[src/rtl/vend_dispenser.sv]
`default_nettype none
// ============================================================================
// Module   : vend_dispenser
// Purpose  : Queues cola/change requests and drives the cola motor and the
//            coin-return solenoid with timed, handshaked pulses.
//            Optional macro VEND_COUNT_EN adds the po_vend_cnt output.
// Revision : 1.0 - initial release
// ============================================================================
module vend_dispenser #(
    parameter int SOL_CYC     = 4,
    parameter int GAP_CYC     = 2,
    parameter int TIMEOUT_CYC = 16,
    parameter int PEND_W      = 3
) (
    input  logic        clk,
    input  logic        rst_n,
    input  logic        pi_cola,
    input  logic        pi_money,
    input  logic        motor_done,
    output logic        po_motor_on,
    output logic        po_coin_sol,
    output logic        po_busy,
    output logic        po_fault,
    output logic        po_ovf
`ifdef VEND_COUNT_EN
    ,
    output logic [15:0] po_vend_cnt
`endif
);

    localparam int c_TMR_MAX = (TIMEOUT_CYC > SOL_CYC) ?
                               ((TIMEOUT_CYC > GAP_CYC) ? TIMEOUT_CYC : GAP_CYC) :
                               ((SOL_CYC > GAP_CYC) ? SOL_CYC : GAP_CYC);
    localparam int c_TMR_W   = $clog2(c_TMR_MAX + 1);

    localparam logic [c_TMR_W-1:0] c_TO_LAST  = c_TMR_W'(TIMEOUT_CYC - 1);
    localparam logic [c_TMR_W-1:0] c_SOL_LAST = c_TMR_W'(SOL_CYC - 1);
    localparam logic [c_TMR_W-1:0] c_GAP_LAST = c_TMR_W'(GAP_CYC - 1);
    localparam logic [c_TMR_W-1:0] c_TMR_ONE  = c_TMR_W'(1);
    localparam logic [PEND_W-1:0]  c_PEND_MAX = {PEND_W{1'b1}};
    localparam logic [PEND_W-1:0]  c_PEND_ONE = PEND_W'(1);

    localparam logic [5:0] c_IDLE       = 6'b000001;
    localparam logic [5:0] c_VEND       = 6'b000010;
    localparam logic [5:0] c_VEND_GAP   = 6'b000100;
    localparam logic [5:0] c_CHANGE     = 6'b001000;
    localparam logic [5:0] c_CHANGE_GAP = 6'b010000;
    localparam logic [5:0] c_FAULT      = 6'b100000;

    logic [5:0]         r_state;
    logic [5:0]         w_state_nxt;
    logic [5:0]         w_pick;
    logic [c_TMR_W-1:0] r_tmr;
    logic [c_TMR_W-1:0] w_tmr_nxt;
    logic [PEND_W-1:0]  r_cola_pend;
    logic [PEND_W-1:0]  r_coin_pend;
    logic               w_cola_dec;
    logic               w_coin_dec;
    logic               w_ovf_set;
    logic               w_motor_on;
    logic               w_coin_sol;
    logic               w_busy;
    logic               w_fault;
    logic               r_motor_on;
    logic               r_coin_sol;
    logic               r_busy;
    logic               r_fault;
    logic               r_ovf;

    // Cola always wins over change when both are owed.
    assign w_pick = (r_cola_pend != '0) ? c_VEND :
                    (r_coin_pend != '0) ? c_CHANGE : c_IDLE;

    always_ff @(posedge clk or negedge rst_n) begin
        if (!rst_n) begin
            r_state <= c_IDLE;
            r_tmr   <= '0;
        end else begin
            r_state <= w_state_nxt;
            r_tmr   <= w_tmr_nxt;
        end
    end

    always_comb begin
        w_state_nxt = r_state;
        w_tmr_nxt   = '0;
        w_cola_dec  = 1'b0;
        w_coin_dec  = 1'b0;
        case (r_state)
            c_IDLE: w_state_nxt = w_pick;
            c_VEND: begin
                if (motor_done) begin
                    w_state_nxt = c_VEND_GAP;
                    w_cola_dec  = 1'b1;
                end else if (r_tmr == c_TO_LAST) begin
                    w_state_nxt = c_FAULT;
                end else begin
                    w_tmr_nxt = r_tmr + c_TMR_ONE;
                end
            end
            c_CHANGE: begin
                if (r_tmr == c_SOL_LAST) begin
                    w_state_nxt = c_CHANGE_GAP;
                    w_coin_dec  = 1'b1;
                end else begin
                    w_tmr_nxt = r_tmr + c_TMR_ONE;
                end
            end
            c_VEND_GAP, c_CHANGE_GAP: begin
                if (r_tmr == c_GAP_LAST) begin
                    w_state_nxt = w_pick;
                end else begin
                    w_tmr_nxt = r_tmr + c_TMR_ONE;
                end
            end
            c_FAULT: w_state_nxt = c_FAULT;
            default: w_state_nxt = c_IDLE;
        endcase
    end

    // Drives are decoded from the next state so they switch with the state.
    always_comb begin
        w_motor_on = (w_state_nxt == c_VEND);
        w_coin_sol = (w_state_nxt == c_CHANGE);
        w_busy     = (w_state_nxt != c_IDLE);
        w_fault    = (w_state_nxt == c_FAULT);
    end

    always_ff @(posedge clk or negedge rst_n) begin
        if (!rst_n) begin
            r_motor_on <= 1'b0;
            r_coin_sol <= 1'b0;
            r_busy     <= 1'b0;
            r_fault    <= 1'b0;
        end else begin
            r_motor_on <= w_motor_on;
            r_coin_sol <= w_coin_sol;
            r_busy     <= w_busy;
            r_fault    <= w_fault;
        end
    end

    // An increment with a simultaneous decrement is a net no-op, never an overflow.
    assign w_ovf_set = (pi_cola  && !w_cola_dec && (r_cola_pend == c_PEND_MAX)) ||
                       (pi_money && !w_coin_dec && (r_coin_pend == c_PEND_MAX));

    always_ff @(posedge clk or negedge rst_n) begin
        if (!rst_n) begin
            r_cola_pend <= '0;
            r_coin_pend <= '0;
            r_ovf       <= 1'b0;
        end else begin
            if (pi_cola && !w_cola_dec && (r_cola_pend != c_PEND_MAX)) begin
                r_cola_pend <= r_cola_pend + c_PEND_ONE;
            end else if (!pi_cola && w_cola_dec) begin
                r_cola_pend <= r_cola_pend - c_PEND_ONE;
            end
            if (pi_money && !w_coin_dec && (r_coin_pend != c_PEND_MAX)) begin
                r_coin_pend <= r_coin_pend + c_PEND_ONE;
            end else if (!pi_money && w_coin_dec) begin
                r_coin_pend <= r_coin_pend - c_PEND_ONE;
            end
            r_ovf <= r_ovf | w_ovf_set;
        end
    end

    assign po_motor_on = r_motor_on;
    assign po_coin_sol = r_coin_sol;
    assign po_busy     = r_busy;
    assign po_fault    = r_fault;
    assign po_ovf      = r_ovf;

`ifdef VEND_COUNT_EN
    logic [15:0] r_vend_cnt;

    always_ff @(posedge clk or negedge rst_n) begin
        if (!rst_n) begin
            r_vend_cnt <= 16'd0;
        end else if (w_cola_dec) begin
            r_vend_cnt <= r_vend_cnt + 16'd1;
        end
    end

    assign po_vend_cnt = r_vend_cnt;
`endif

endmodule
`default_nettype wire

[config.mk]
export PLATFORM = asap7
export DESIGN_NAME = vend_dispenser
export DESIGN_NICKNAME = d
export VERILOG_FILES = /design/src/rtl/vend_dispenser.sv
export SDC_FILE = /design/constraint.sdc
export NUM_CORES = 1
export LEC_CHECK = 0
export ABC_AREA = 0
export BUFFER_PORTS_ARGS = -buffer_cell BUFx3_ASAP7_75t_R
export CORE_ASPECT_RATIO = 1.5
export CORE_MARGIN = 2
export CORE_UTILIZATION = 48
export CORNER = BC
export DETAILED_ROUTE_END_ITERATION = 10
export PLACE_DENSITY = 0.77
export SLEW_MARGIN = 20
export SYNTH_ARGS = -nofsm -noshare
export SYNTH_HDL_FRONTEND = slang
export SYNTH_SLANG_ARGS = --single-unit
[constraint.sdc]
# times in ps, capacitances in fF
create_clock -name clk -period 210 [get_ports clk]
set_clock_uncertainty 20 [all_clocks]
set_input_delay 42 -clock clk [delete_from_list [all_inputs] [get_ports clk]]
set_output_delay 42 -clock clk [all_outputs]
set_load 2 [all_outputs]
==> results of run 1 <==
[metal layers]
metal | track usage | vias to the layer above | routed length [µm]
M1 | - | 533 | -
M2 | 0.0763 | 726 | 109
M3 | 0.0926 | 54 | 187
M4 | 0.0141 | 8 | 26
M5 | 0.0162 | 0 | 11
M6 | 0 | 0 | 0
M7 | 0 | - | 0
[area by class of cell]
cell class,count,area (µm²),area share
multi-input cells,87,9.48,0.412
well taps,54,1.57,0.0685
repair buffers,30,2.62,0.114
flip-flops and latches,19,7.20,0.313
tie cells,19,0.831,0.0361
clock buffers,4,0.452,0.0197
inverters,19,0.831,0.0361
[final timing paths]
kind	to	startpoint	depth (start not counted)
max	po_busy	r_state[4]	6
min	r_coin_pend[0]	pi_money	3
max reg2reg	po_busy	r_state[4]	6
min reg2reg	r_tmr[0]	r_tmr[0]	2
max in group asynchronous	r_tmr[0]	rst_n	5
min in group asynchronous	r_state[0]	rst_n	4
[cells by family after synthesis]
kind of cell | after synthesis | share of synthesized area
other | 1 | 0.00243
AO/OA/AOI/OAI | 30 | 0.197
flip-flops | 19 | 0.400
AND/OR/NAND/NOR | 51 | 0.275
buffers and inverters | 23 | 0.0721
XOR/XNOR | 6 | 0.0535
[power breakdown]
group / switching (mW) / internal [mW] / leakage [nW] / total (mW)
logic: 0.117 / 0.129 / 10.4 / 0.246
registers: 0.0222 / 0.139 / 2.15 / 0.162
clock network: 0.0441 / 0.0515 / 0.359 / 0.0956
total: 0.183 / 0.320 / 12.9 / 0.503
[state kept, by name, summed over array words and instances, names as in the netlist]
register / flops
r_state: 5
r_tmr: 5
r_coin_pend: 3
r_cola_pend: 3
po_busy: 1
po_fault: 1
po_ovf: 1
[worst register-to-register path, delay by kind of cell (launching register included)]
family | cells | stage delay, ps
flip-flops | 1 | 54
buffers and inverters | 1 | 22
XOR/XNOR | 1 | 21
AO/OA/AOI/OAI | 2 | 48
AND/OR/NAND/NOR | 2 | 33
[through the flow]
step | TNS (ps) | power, mW
2_1_floorplan | 0 | 0.346
3_3_place_gp | 0 | 0.404
3_5_place_dp | -0.0554 | 0.406
4_1_cts | 0 | 0.501
5_1_grt | -2.45 | 0.520
6_report | 0 | 0.503
[what timing repair did]
item                       in CTS  in global routing
gates resized for setup         1                  1
hold buffers                    4                  0
setup buffers                   0                  3
hold endpoints to repair       19                  0
setup endpoints to repair       2                  6
pin swaps                       0                  5
[cells in the final DEF (no fill, tap or decap), types with 4 or more instances in the layout]
cell type | Yosys | routed
TIEHIx1_ASAP7_75t_R | 1 | 19
INVx1_ASAP7_75t_R | 19 | 19
NAND2x1_ASAP7_75t_R | 9 | 9
DFFASRHQNx1_ASAP7_75t_R | 19 | 19
BUFx3_ASAP7_75t_R | 2 | 25
NOR2x1_ASAP7_75t_R | 5 | 5
OAI21x1_ASAP7_75t_R | 4 | 4
BUFx2_ASAP7_75t_R | 0 | 7
OR3x1_ASAP7_75t_R | 6 | 6
AND2x2_ASAP7_75t_R | 5 | 5
AO21x1_ASAP7_75t_R | 5 | 5
AND3x1_ASAP7_75t_R | 7 | 7
OR2x2_ASAP7_75t_R | 4 | 4
OA21x2_ASAP7_75t_R | 5 | 5
AOI21x1_ASAP7_75t_R | 4 | 4
==> impl_metrics.env, run 1 <==
export IMPL_antenna_violating_nets_post_route=0
export IMPL_die_area_um2=103
export IMPL_routed_via_count=1321
export IMPL_grt_ovfl_total=0
export IMPL_timing_fmax_mhz=4810
export IMPL_endpoint_kind="register"
export IMPL_path_class="reg -> reg"
export IMPL_detail_route_wirelength_um=335
export IMPL_die_x_um=9.00
export IMPL_cts_tree="done"
export IMPL_timing_critical_path_fanout_max=5
export IMPL_final_min_clock_period_ps=208
export IMPL_final_fill_count=184
export IMPL_synth_top_cell_area_share=0.400
export IMPL_rsz0062_at_grt="yes"
export IMPL_cpPeakStageDelay_ps=54
export IMPL_slowest_stage="DFFASRHQNx1_ASAP7_75t_R"
export IMPL_clkLatencyLatePin_ps=34
export IMPL_detailed_place_area_um2=22.0
export IMPL_timing_critical_path_buf_inv=1
export IMPL_row_count=27
export IMPL_dp_final_hpwl_um=272
export IMPL_clock_sink_count=19
export IMPL_crit_chain="BUFx3 > XOR2x2 > AND2x2 > AO32x1 > NAND2x1 > OA22x2"
export IMPL_synth_yosys_seq_area_share=0.400
export IMPL_place_worst_setup_slack_ps=-0.0554
export IMPL_status="completed"
export IMPL_cts_reportedPaths_clkPinSlew_ps=25
export IMPL_io_pins=10
export IMPL_class_of_the_tightest_hold_or_removal_check="in -> reg"
export IMPL_synth_yosys_warnings=1
export IMPL_postSynthCellCount=130
export IMPL_cts_buffers_inserted=3
export IMPL_first_global_vias=1311
export IMPL_synthesis_area_um2=18.0
export IMPL_utilization=0.642
export IMPL_maxCapViolCount=0
export IMPL_wl_per_cell_um=1.44
export IMPL_placedCellCount=221
export IMPL_worst_r2r_setup_slack_ps=2
export IMPL_via_per_inst=5.69
export IMPL_critPathTopFamily="flip-flops"
export IMPL_number_of_cells_in_the_finished_layout_apart_from_fillers=232
export IMPL_critical_path_startpoint_type="register"
export IMPL_initial_utilization=0.502
export IMPL_p_leak_nw=12.9
export IMPL_synth_distinct_cells=30
export IMPL_finalWeightedCongestion=0.513
export IMPL_ir_drop_mv=11.4
export IMPL_core_area_um2=35.8
export IMPL_postSynth_topFlopCell="DFFASRHQNx1_ASAP7_75t_R"
export IMPL_ctsHtreeMaxLevel=1
export IMPL_power_density_cell_area_nw_per_um2=21900
export IMPL_first_pass_iters=4
export IMPL_setup_slack_ps=2.04
export IMPL_root_buffer="BUFx2_ASAP7_75t_R"
export IMPL_hold_slack_ps=6.28
export IMPL_per_instance_average_area_after_synthesis_um2=0.138
export IMPL_setup_viol_count_final=0
export IMPL_timing_critical_path_arrival_ps=212
export IMPL_port_buffer_cells=9
export IMPL_final_hold_viol_count=0
export IMPL_grt_max_degree=19
export IMPL_gr_usage_all_layers=0.0415
export IMPL_synthTopCellsByArea="DFFASRHQNx1_ASAP7_75t_R (40%), INVx1_ASAP7_75t_R (4.6%), NAND2x1_ASAP7_75t_R (4.4%)"
export IMPL_report_final_slew_viol_count=0
export IMPL_ys_top_cells_by_count="DFFASRHQNx1_ASAP7_75t_R (19), INVx1_ASAP7_75t_R (19), NAND2x1_ASAP7_75t_R (9)"
export IMPL_worst_endpoint_required_ps=214
export IMPL_ys_seq_elements=19
export IMPL_die_height_um=11.5
export IMPL_slew_headroom=0.811
export IMPL_post_route_cells_drive_above_1_share=0.348
export IMPL_post_route_drc_count=0
export IMPL_nNetsFinal=184
export IMPL_ctsLongestPathBuffers=2
export IMPL_first_pass_grt_wire_length_um=572
export IMPL_synthToLayoutAreaGrowth_pct=27.8
export IMPL_worst_pin_slew_ps=60.5
export IMPL_initialDrtViolationCount=24
export IMPL_post_synth_arst_share=1.00
export IMPL_synthDominantAreaCellType="DFFASRHQNx1_ASAP7_75t_R"
export IMPL_diodes=0
export IMPL_fin_area_um2=23.0
export IMPL_layout_worst_path_cycle_share=0.990
Power figures use the tool's default switching activity.
==> inputs of run 2 (changes only) <==
- CORE_ASPECT_RATIO: 1.5 -> 0.8
==> run 2 against run 1 <==
Effect of this change:
- sequential share of layout area increased by 0.98 points
- via count increased by 3.8%
- routed wire length increased by 2.7%
- non-clock buffer count decreased by 1
- power decreased by 4.4%
- die area decreased by 0.68%
- first-iteration DRC count decreased by 63%
- sequential power increased by 3%
- count of clock-buffer cells in the layout unchanged
- hold slack got worse by 2.3 ps
- register-to-register slack about the same
==> impl_metrics.env, run 2 (same netlist as run 1, synthesis figures left out) <==
export IMPL_biggestRegsByFlops="r_state (5), r_tmr (5)"
export IMPL_layout_commonest_cell="BUFx3_ASAP7_75t_R"
export IMPL_die_height_um=9.48
export IMPL_first_pass_grt_wire_length_um=559
export IMPL_setup_slack_ps=1.11
export IMPL_core_area_um2=34.6
export IMPL_antenna_violating_nets_post_route=0
export IMPL_root_buffer="BUFx2_ASAP7_75t_R"
export IMPL_final_min_clock_period_ps=209
export IMPL_first_pass_iters=4
export IMPL_ctsHtreeMaxLevel=1
export IMPL_timing_critical_path_arrival_ps=211
export IMPL_timing_fmax_mhz=4790
export IMPL_port_buffer_cells=9
export IMPL_die_area_um2=103
export IMPL_cts_reportedPaths_clkPinSlew_ps=23
export IMPL_p_leak_nw=12.7
export IMPL_synthToLayoutAreaGrowth_pct=23.9
export IMPL_ctsLongestPathBuffers=2
export IMPL_report_final_slew_viol_count=0
export IMPL_final_seq_area_um2=7.20
export IMPL_grt_ovfl_total=0
export IMPL_layout_worst_path_cycle_share=0.995
export IMPL_placedCellCount=205
export IMPL_gr_usage_all_layers=0.0407
export IMPL_die_x_um=10.8
export IMPL_diodes=0
export IMPL_first_global_vias=1241
export IMPL_via_per_inst=6.38
export IMPL_setup_viol_count_final=0
export IMPL_cts_buffers_inserted=3
export IMPL_clkLatencyLatePin_ps=34
export IMPL_ir_drop_mv=5.58
export IMPL_final_hold_viol_count=0
export IMPL_initial_utilization=0.520
export IMPL_finalWeightedCongestion=0.575
export IMPL_row_count=19
export IMPL_grt_max_degree=12
export IMPL_crit_reg2reg_capture="r_coin_pend[1]"
export IMPL_crit_reg2reg_launch="r_state[1]"
export IMPL_rsz0062_at_grt="yes"
export IMPL_r2r_worst_path_cells=5
export IMPL_class_of_the_tightest_hold_or_removal_check="in -> async"
export IMPL_routed_via_count=1371
export IMPL_number_of_cells_in_the_finished_layout_apart_from_fillers=215
export IMPL_timing_critical_path_fanout_max=6
export IMPL_multi_input_area_um2=9.48
export IMPL_post_route_drc_count=0
export IMPL_worst_r2r_setup_slack_ps=1
export IMPL_dp_final_hpwl_um=263
export IMPL_clock_sink_count=19
export IMPL_slew_headroom=0.868
export IMPL_final_fill_count=185
export IMPL_power_density_cell_area_nw_per_um2=21600
export IMPL_worst_endpoint_required_ps=212
export IMPL_place_worst_setup_slack_ps=0.905
export IMPL_detail_route_wirelength_um=344
export IMPL_path_class="reg -> reg"
export IMPL_worst_pin_slew_ps=42.1
export IMPL_nNetsFinal=183
export IMPL_mostFrequentLayoutCells="BUFx3_ASAP7_75t_R (25), INVx1_ASAP7_75t_R (19), DFFASRHQNx1_ASAP7_75t_R (19), TIEHIx1_ASAP7_75t_R (19), NAND2x1_ASAP7_75t_R (9)"
export IMPL_critical_path_startpoint_type="register"
export IMPL_cts_tree="done"
export IMPL_initialDrtViolationCount=9
export IMPL_wl_per_cell_um=1.60
export IMPL_status="completed"
export IMPL_io_pins=10
export IMPL_maxCapViolCount=0
export IMPL_post_route_cells_drive_above_1_share=0.345
export IMPL_endpoint_kind="register"
-- run 2: layout make-up --
cell class / count / share of cell area
tap: 38 / 0.0497
sequential: 19 / 0.323
inverter: 19 / 0.0373
tie: 19 / 0.0373
timing repair buffer: 29 / 0.114
multi-input combinational: 87 / 0.425
clock buffer: 4 / 0.0131
-- run 2: worst max path at each step --
stage,cells after the start,to,start
global route,5,r_coin_pend[2],r_state[1]
CTS,5,r_coin_pend[1],r_state[1]
finish,5,r_coin_pend[1],r_state[1]
floorplan,7,r_cola_pend[1],r_state[4]
global placement,5,r_cola_pend[1],po_fault
detailed placement,5,r_coin_pend[1],r_state[1]
-- run 2: per-layer routing --
| metal | global-route usage | up-vias | routed length, µm |
|---|---|---|---|
| M1 | - | 531 | - |
| M2 | 0.0869 | 755 | 134 |
| M3 | 0.0833 | 74 | 169 |
| M4 | 0.0156 | 11 | 31 |
| M5 | 0.0114 | 0 | 8 |
| M6 | 0 | 0 | 0 |
| M7 | 0 | - | 0 |
-- run 2: power breakdown --
part | internal (mW) | total, mW | switching, mW
Clock | 0.0255 | 0.0671 | 0.0416
Sequential | 0.139 | 0.167 | 0.0279
Combinational | 0.131 | 0.247 | 0.116
Total | 0.296 | 0.481 | 0.185
-- run 2: timing repair --
action	CTS	global route
setup endpoints to repair	3	7
hold buffers	3	0
setup buffers	0	3
pin swaps	0	2
gates resized for setup	2	0
endpoints found under the hold margin	19	0
-- run 2: critical path, cell delays in order (launching register included) --
cell and delay [ps]:
DFFASRHQNx1_ASAP7_75t_R 56, AND4x1_ASAP7_75t_R 30, AND3x4_ASAP7_75t_R 25, AND4x2_ASAP7_75t_R 33
OR3x1_ASAP7_75t_R 15, OA21x2_ASAP7_75t_R 16
-- run 2: per-stage QoR --
| step | TNS, ps | total power, mW | instance area, µm² | hold slack, ps | utilization |
|---|---|---|---|---|---|
| after floorplan | 0 | 0.346 | 18.8 | -3.79 | - |
| after global placement | 0 | 0.401 | 21.4 | 24.3 | 0.619 |
| after detailed placement | 0 | 0.403 | 21.4 | 25.3 | 0.619 |
| after CTS | 0 | 0.471 | 22.0 | 2.61 | 0.635 |
| after global routing | -0.111 | 0.496 | 22.3 | 3.13 | 0.644 |
| final | 0 | 0.481 | 22.3 | 3.97 | 0.644 |
==> inputs of run 3 (changes only) <==
- PLACE_DENSITY: 0.77 -> 0.7
- SKIP_LAST_GASP: default -> 1
==> run 3 against run 2 <==
Effect of this change:
- non-clock buffer count fell by 4
- sequential power is essentially flat
- global-route usage fell by 0.094 points
- critical endpoint is now r_coin_pend[2]
- flip-flop and latch count did not move
- setup slack got worse by 0.29 ps
- power grew 3.5%
- count of clock-buffer cells in the layout unchanged
- clock power is 42% higher
- sequential share of layout area up 0.36 points
- core utilization fell by 0.72 points
==> impl_metrics.env, run 3 (same netlist as run 1, synthesis figures left out) <==
export IMPL_grt_max_degree=15
export IMPL_gr_usage_all_layers=0.0398
export IMPL_ir_drop_mv=6.02
export IMPL_layout_worst_path_cycle_share=0.996
export IMPL_synthToLayoutAreaGrowth_pct=22.5
export IMPL_post_route_drc_count=0
export IMPL_power_density_cell_area_nw_per_um2=22600
export IMPL_initialDrtViolationCount=11
export IMPL_setup_tns_after_final_layout_ps=0
export IMPL_final_fill_count=180
export IMPL_final_hold_viol_count=0
export IMPL_report_final_slew_viol_count=0
export IMPL_ctsHtreeMaxLevel=1
export IMPL_place_worst_setup_slack_ps=2.06
export IMPL_setup_viol_count_final=0
export IMPL_wl_per_cell_um=1.57
export IMPL_rsz0062_at_grt="yes"
export IMPL_die_x_um=10.8
export IMPL_post_route_cells_drive_above_1_share=0.329
export IMPL_dp_final_hpwl_um=270
export IMPL_ctsLongestPathBuffers=2
export IMPL_setup_slack_ps=0.821
export IMPL_m4RoutedLength_um=30
export IMPL_timing_critical_path_fanout_max=6
export IMPL_worst_r2r_setup_slack_ps=0.8
export IMPL_layout_commonest_cell="BUFx3_ASAP7_75t_R"
export IMPL_port_buffer_cells=9
export IMPL_worst_pin_slew_ps=47.0
export IMPL_antenna_violating_nets_post_route=0
export IMPL_nNetsFinal=179
export IMPL_crit_reg2reg_launch="r_state[1]"
export IMPL_class_of_the_tightest_hold_or_removal_check="in -> async"
export IMPL_crit_chain="AND4x1 > AND3x4 > AND4x2 > AND3x1 > OR3x1"
export IMPL_slew_headroom=0.853
export IMPL_path_class="reg -> reg"
export IMPL_mostFrequentLayoutCells="BUFx3_ASAP7_75t_R (22), INVx1_ASAP7_75t_R (19), DFFASRHQNx1_ASAP7_75t_R (19), TIEHIx1_ASAP7_75t_R (19), NAND2x1_ASAP7_75t_R (9)"
export IMPL_multi_input_area_um2=9.48
export IMPL_r2r_worst_path_cells=5
export IMPL_m2Wirelength_um=127
export IMPL_die_area_um2=103
export IMPL_diodes=0
export IMPL_timing_fmax_mhz=4780
export IMPL_worst_endpoint_required_ps=212
export IMPL_slowest_stage="DFFASRHQNx1_ASAP7_75t_R"
export IMPL_p_leak_nw=12.2
export IMPL_final_min_clock_period_ps=209
export IMPL_routed_via_count=1313
export IMPL_endpoint_kind="register"
export IMPL_cts_buffers_inserted=3
export IMPL_fin_area_um2=22.0
export IMPL_cts_reportedPaths_clkPinSlew_ps=24
export IMPL_first_pass_iters=4
export IMPL_number_of_cells_in_the_finished_layout_apart_from_fillers=211
export IMPL_detailroute_wirelength_m3_um=164
export IMPL_crit_reg2reg_capture="r_coin_pend[2]"
export IMPL_via_per_inst=6.22
export IMPL_status="completed"
export IMPL_first_pass_grt_wire_length_um=550
export IMPL_critical_path_startpoint_type="register"
export IMPL_grt_ovfl_total=0
export IMPL_placedCellCount=204
export IMPL_clkLatencyLatePin_ps=34
export IMPL_root_buffer="BUFx2_ASAP7_75t_R"
export IMPL_cpPeakStageDelay_ps=56
export IMPL_io_pins=10
export IMPL_core_area_um2=34.6
export IMPL_timing_critical_path_arrival_ps=212
export IMPL_clock_sink_count=19
export IMPL_detail_route_wirelength_um=332
export IMPL_biggestRegsByFlops="r_state (5), r_tmr (5)"
export IMPL_finalWeightedCongestion=0.535
export IMPL_detailed_place_area_um2=21.3
export IMPL_row_count=19
export IMPL_final_seq_area_um2=7.20
export IMPL_top_layer_used="M5"
export IMPL_maxCapViolCount=0
export IMPL_initial_utilization=0.520
export IMPL_first_global_vias=1260
export IMPL_die_height_um=9.48
export IMPL_cts_tree="done"
-- run 3: what timing repair did --
item / in CTS / in global routing
setup buffers: 0 / 0
hold buffers: 3 / 0
pin swaps: 0 / 2
endpoints found under the hold margin: 19 / 0
endpoints found under the setup margin: 1 / 4
resized for setup: 1 / 1
-- run 3: final cells by class --
class | instances | share of cell area
flip-flops and latches | 19 | 0.327
tie cells | 19 | 0.0377
multi-input cells | 87 | 0.430
clock buffers | 4 | 0.0205
repair buffers | 25 | 0.0972
inverters | 19 | 0.0377
well taps | 38 | 0.0503
-- run 3: where the power goes --
part | switching [mW] | internal [mW]
combinational | 0.115 | 0.124
sequential | 0.0246 | 0.139
clock | 0.0437 | 0.0515
-- run 3: worst max-delay path by stage --
stage                          start              to  slack [ps]  cells after the start
after floorplan           r_state[4]  r_cola_pend[1]           6                      7
after global placement    r_state[1]  r_coin_pend[1]           5                      5
after detailed placement    po_fault  r_cola_pend[1]           2                      5
after CTS                 r_state[1]  r_coin_pend[1]         0.8                      5
after global routing      r_state[1]         po_busy        -0.9                      6
final                     r_state[1]  r_coin_pend[2]         0.8                      5
-- run 3: per-stage QoR --
step	power, mW	utilization	hold slack [ps]
finish	0.498	0.637	1.59
global route	0.516	0.637	0.513
CTS	0.499	0.636	1.14
detailed placement	0.403	0.616	25.3
global placement	0.402	0.616	24.7
floorplan	0.346	-	-3.79
-- run 3: per-layer routing --
metal,GRT usage,vias up
M1,-,523
M2,0.0839,716
M3,0.0830,65
M4,0.0172,9
M5,0.00817,0
M6,0,0
M7,0,-
-- run 3: critical path: cells and delay by family (launching register included) --
family        cells  cell delay, ps
flops             1              56
simple gates      5             120
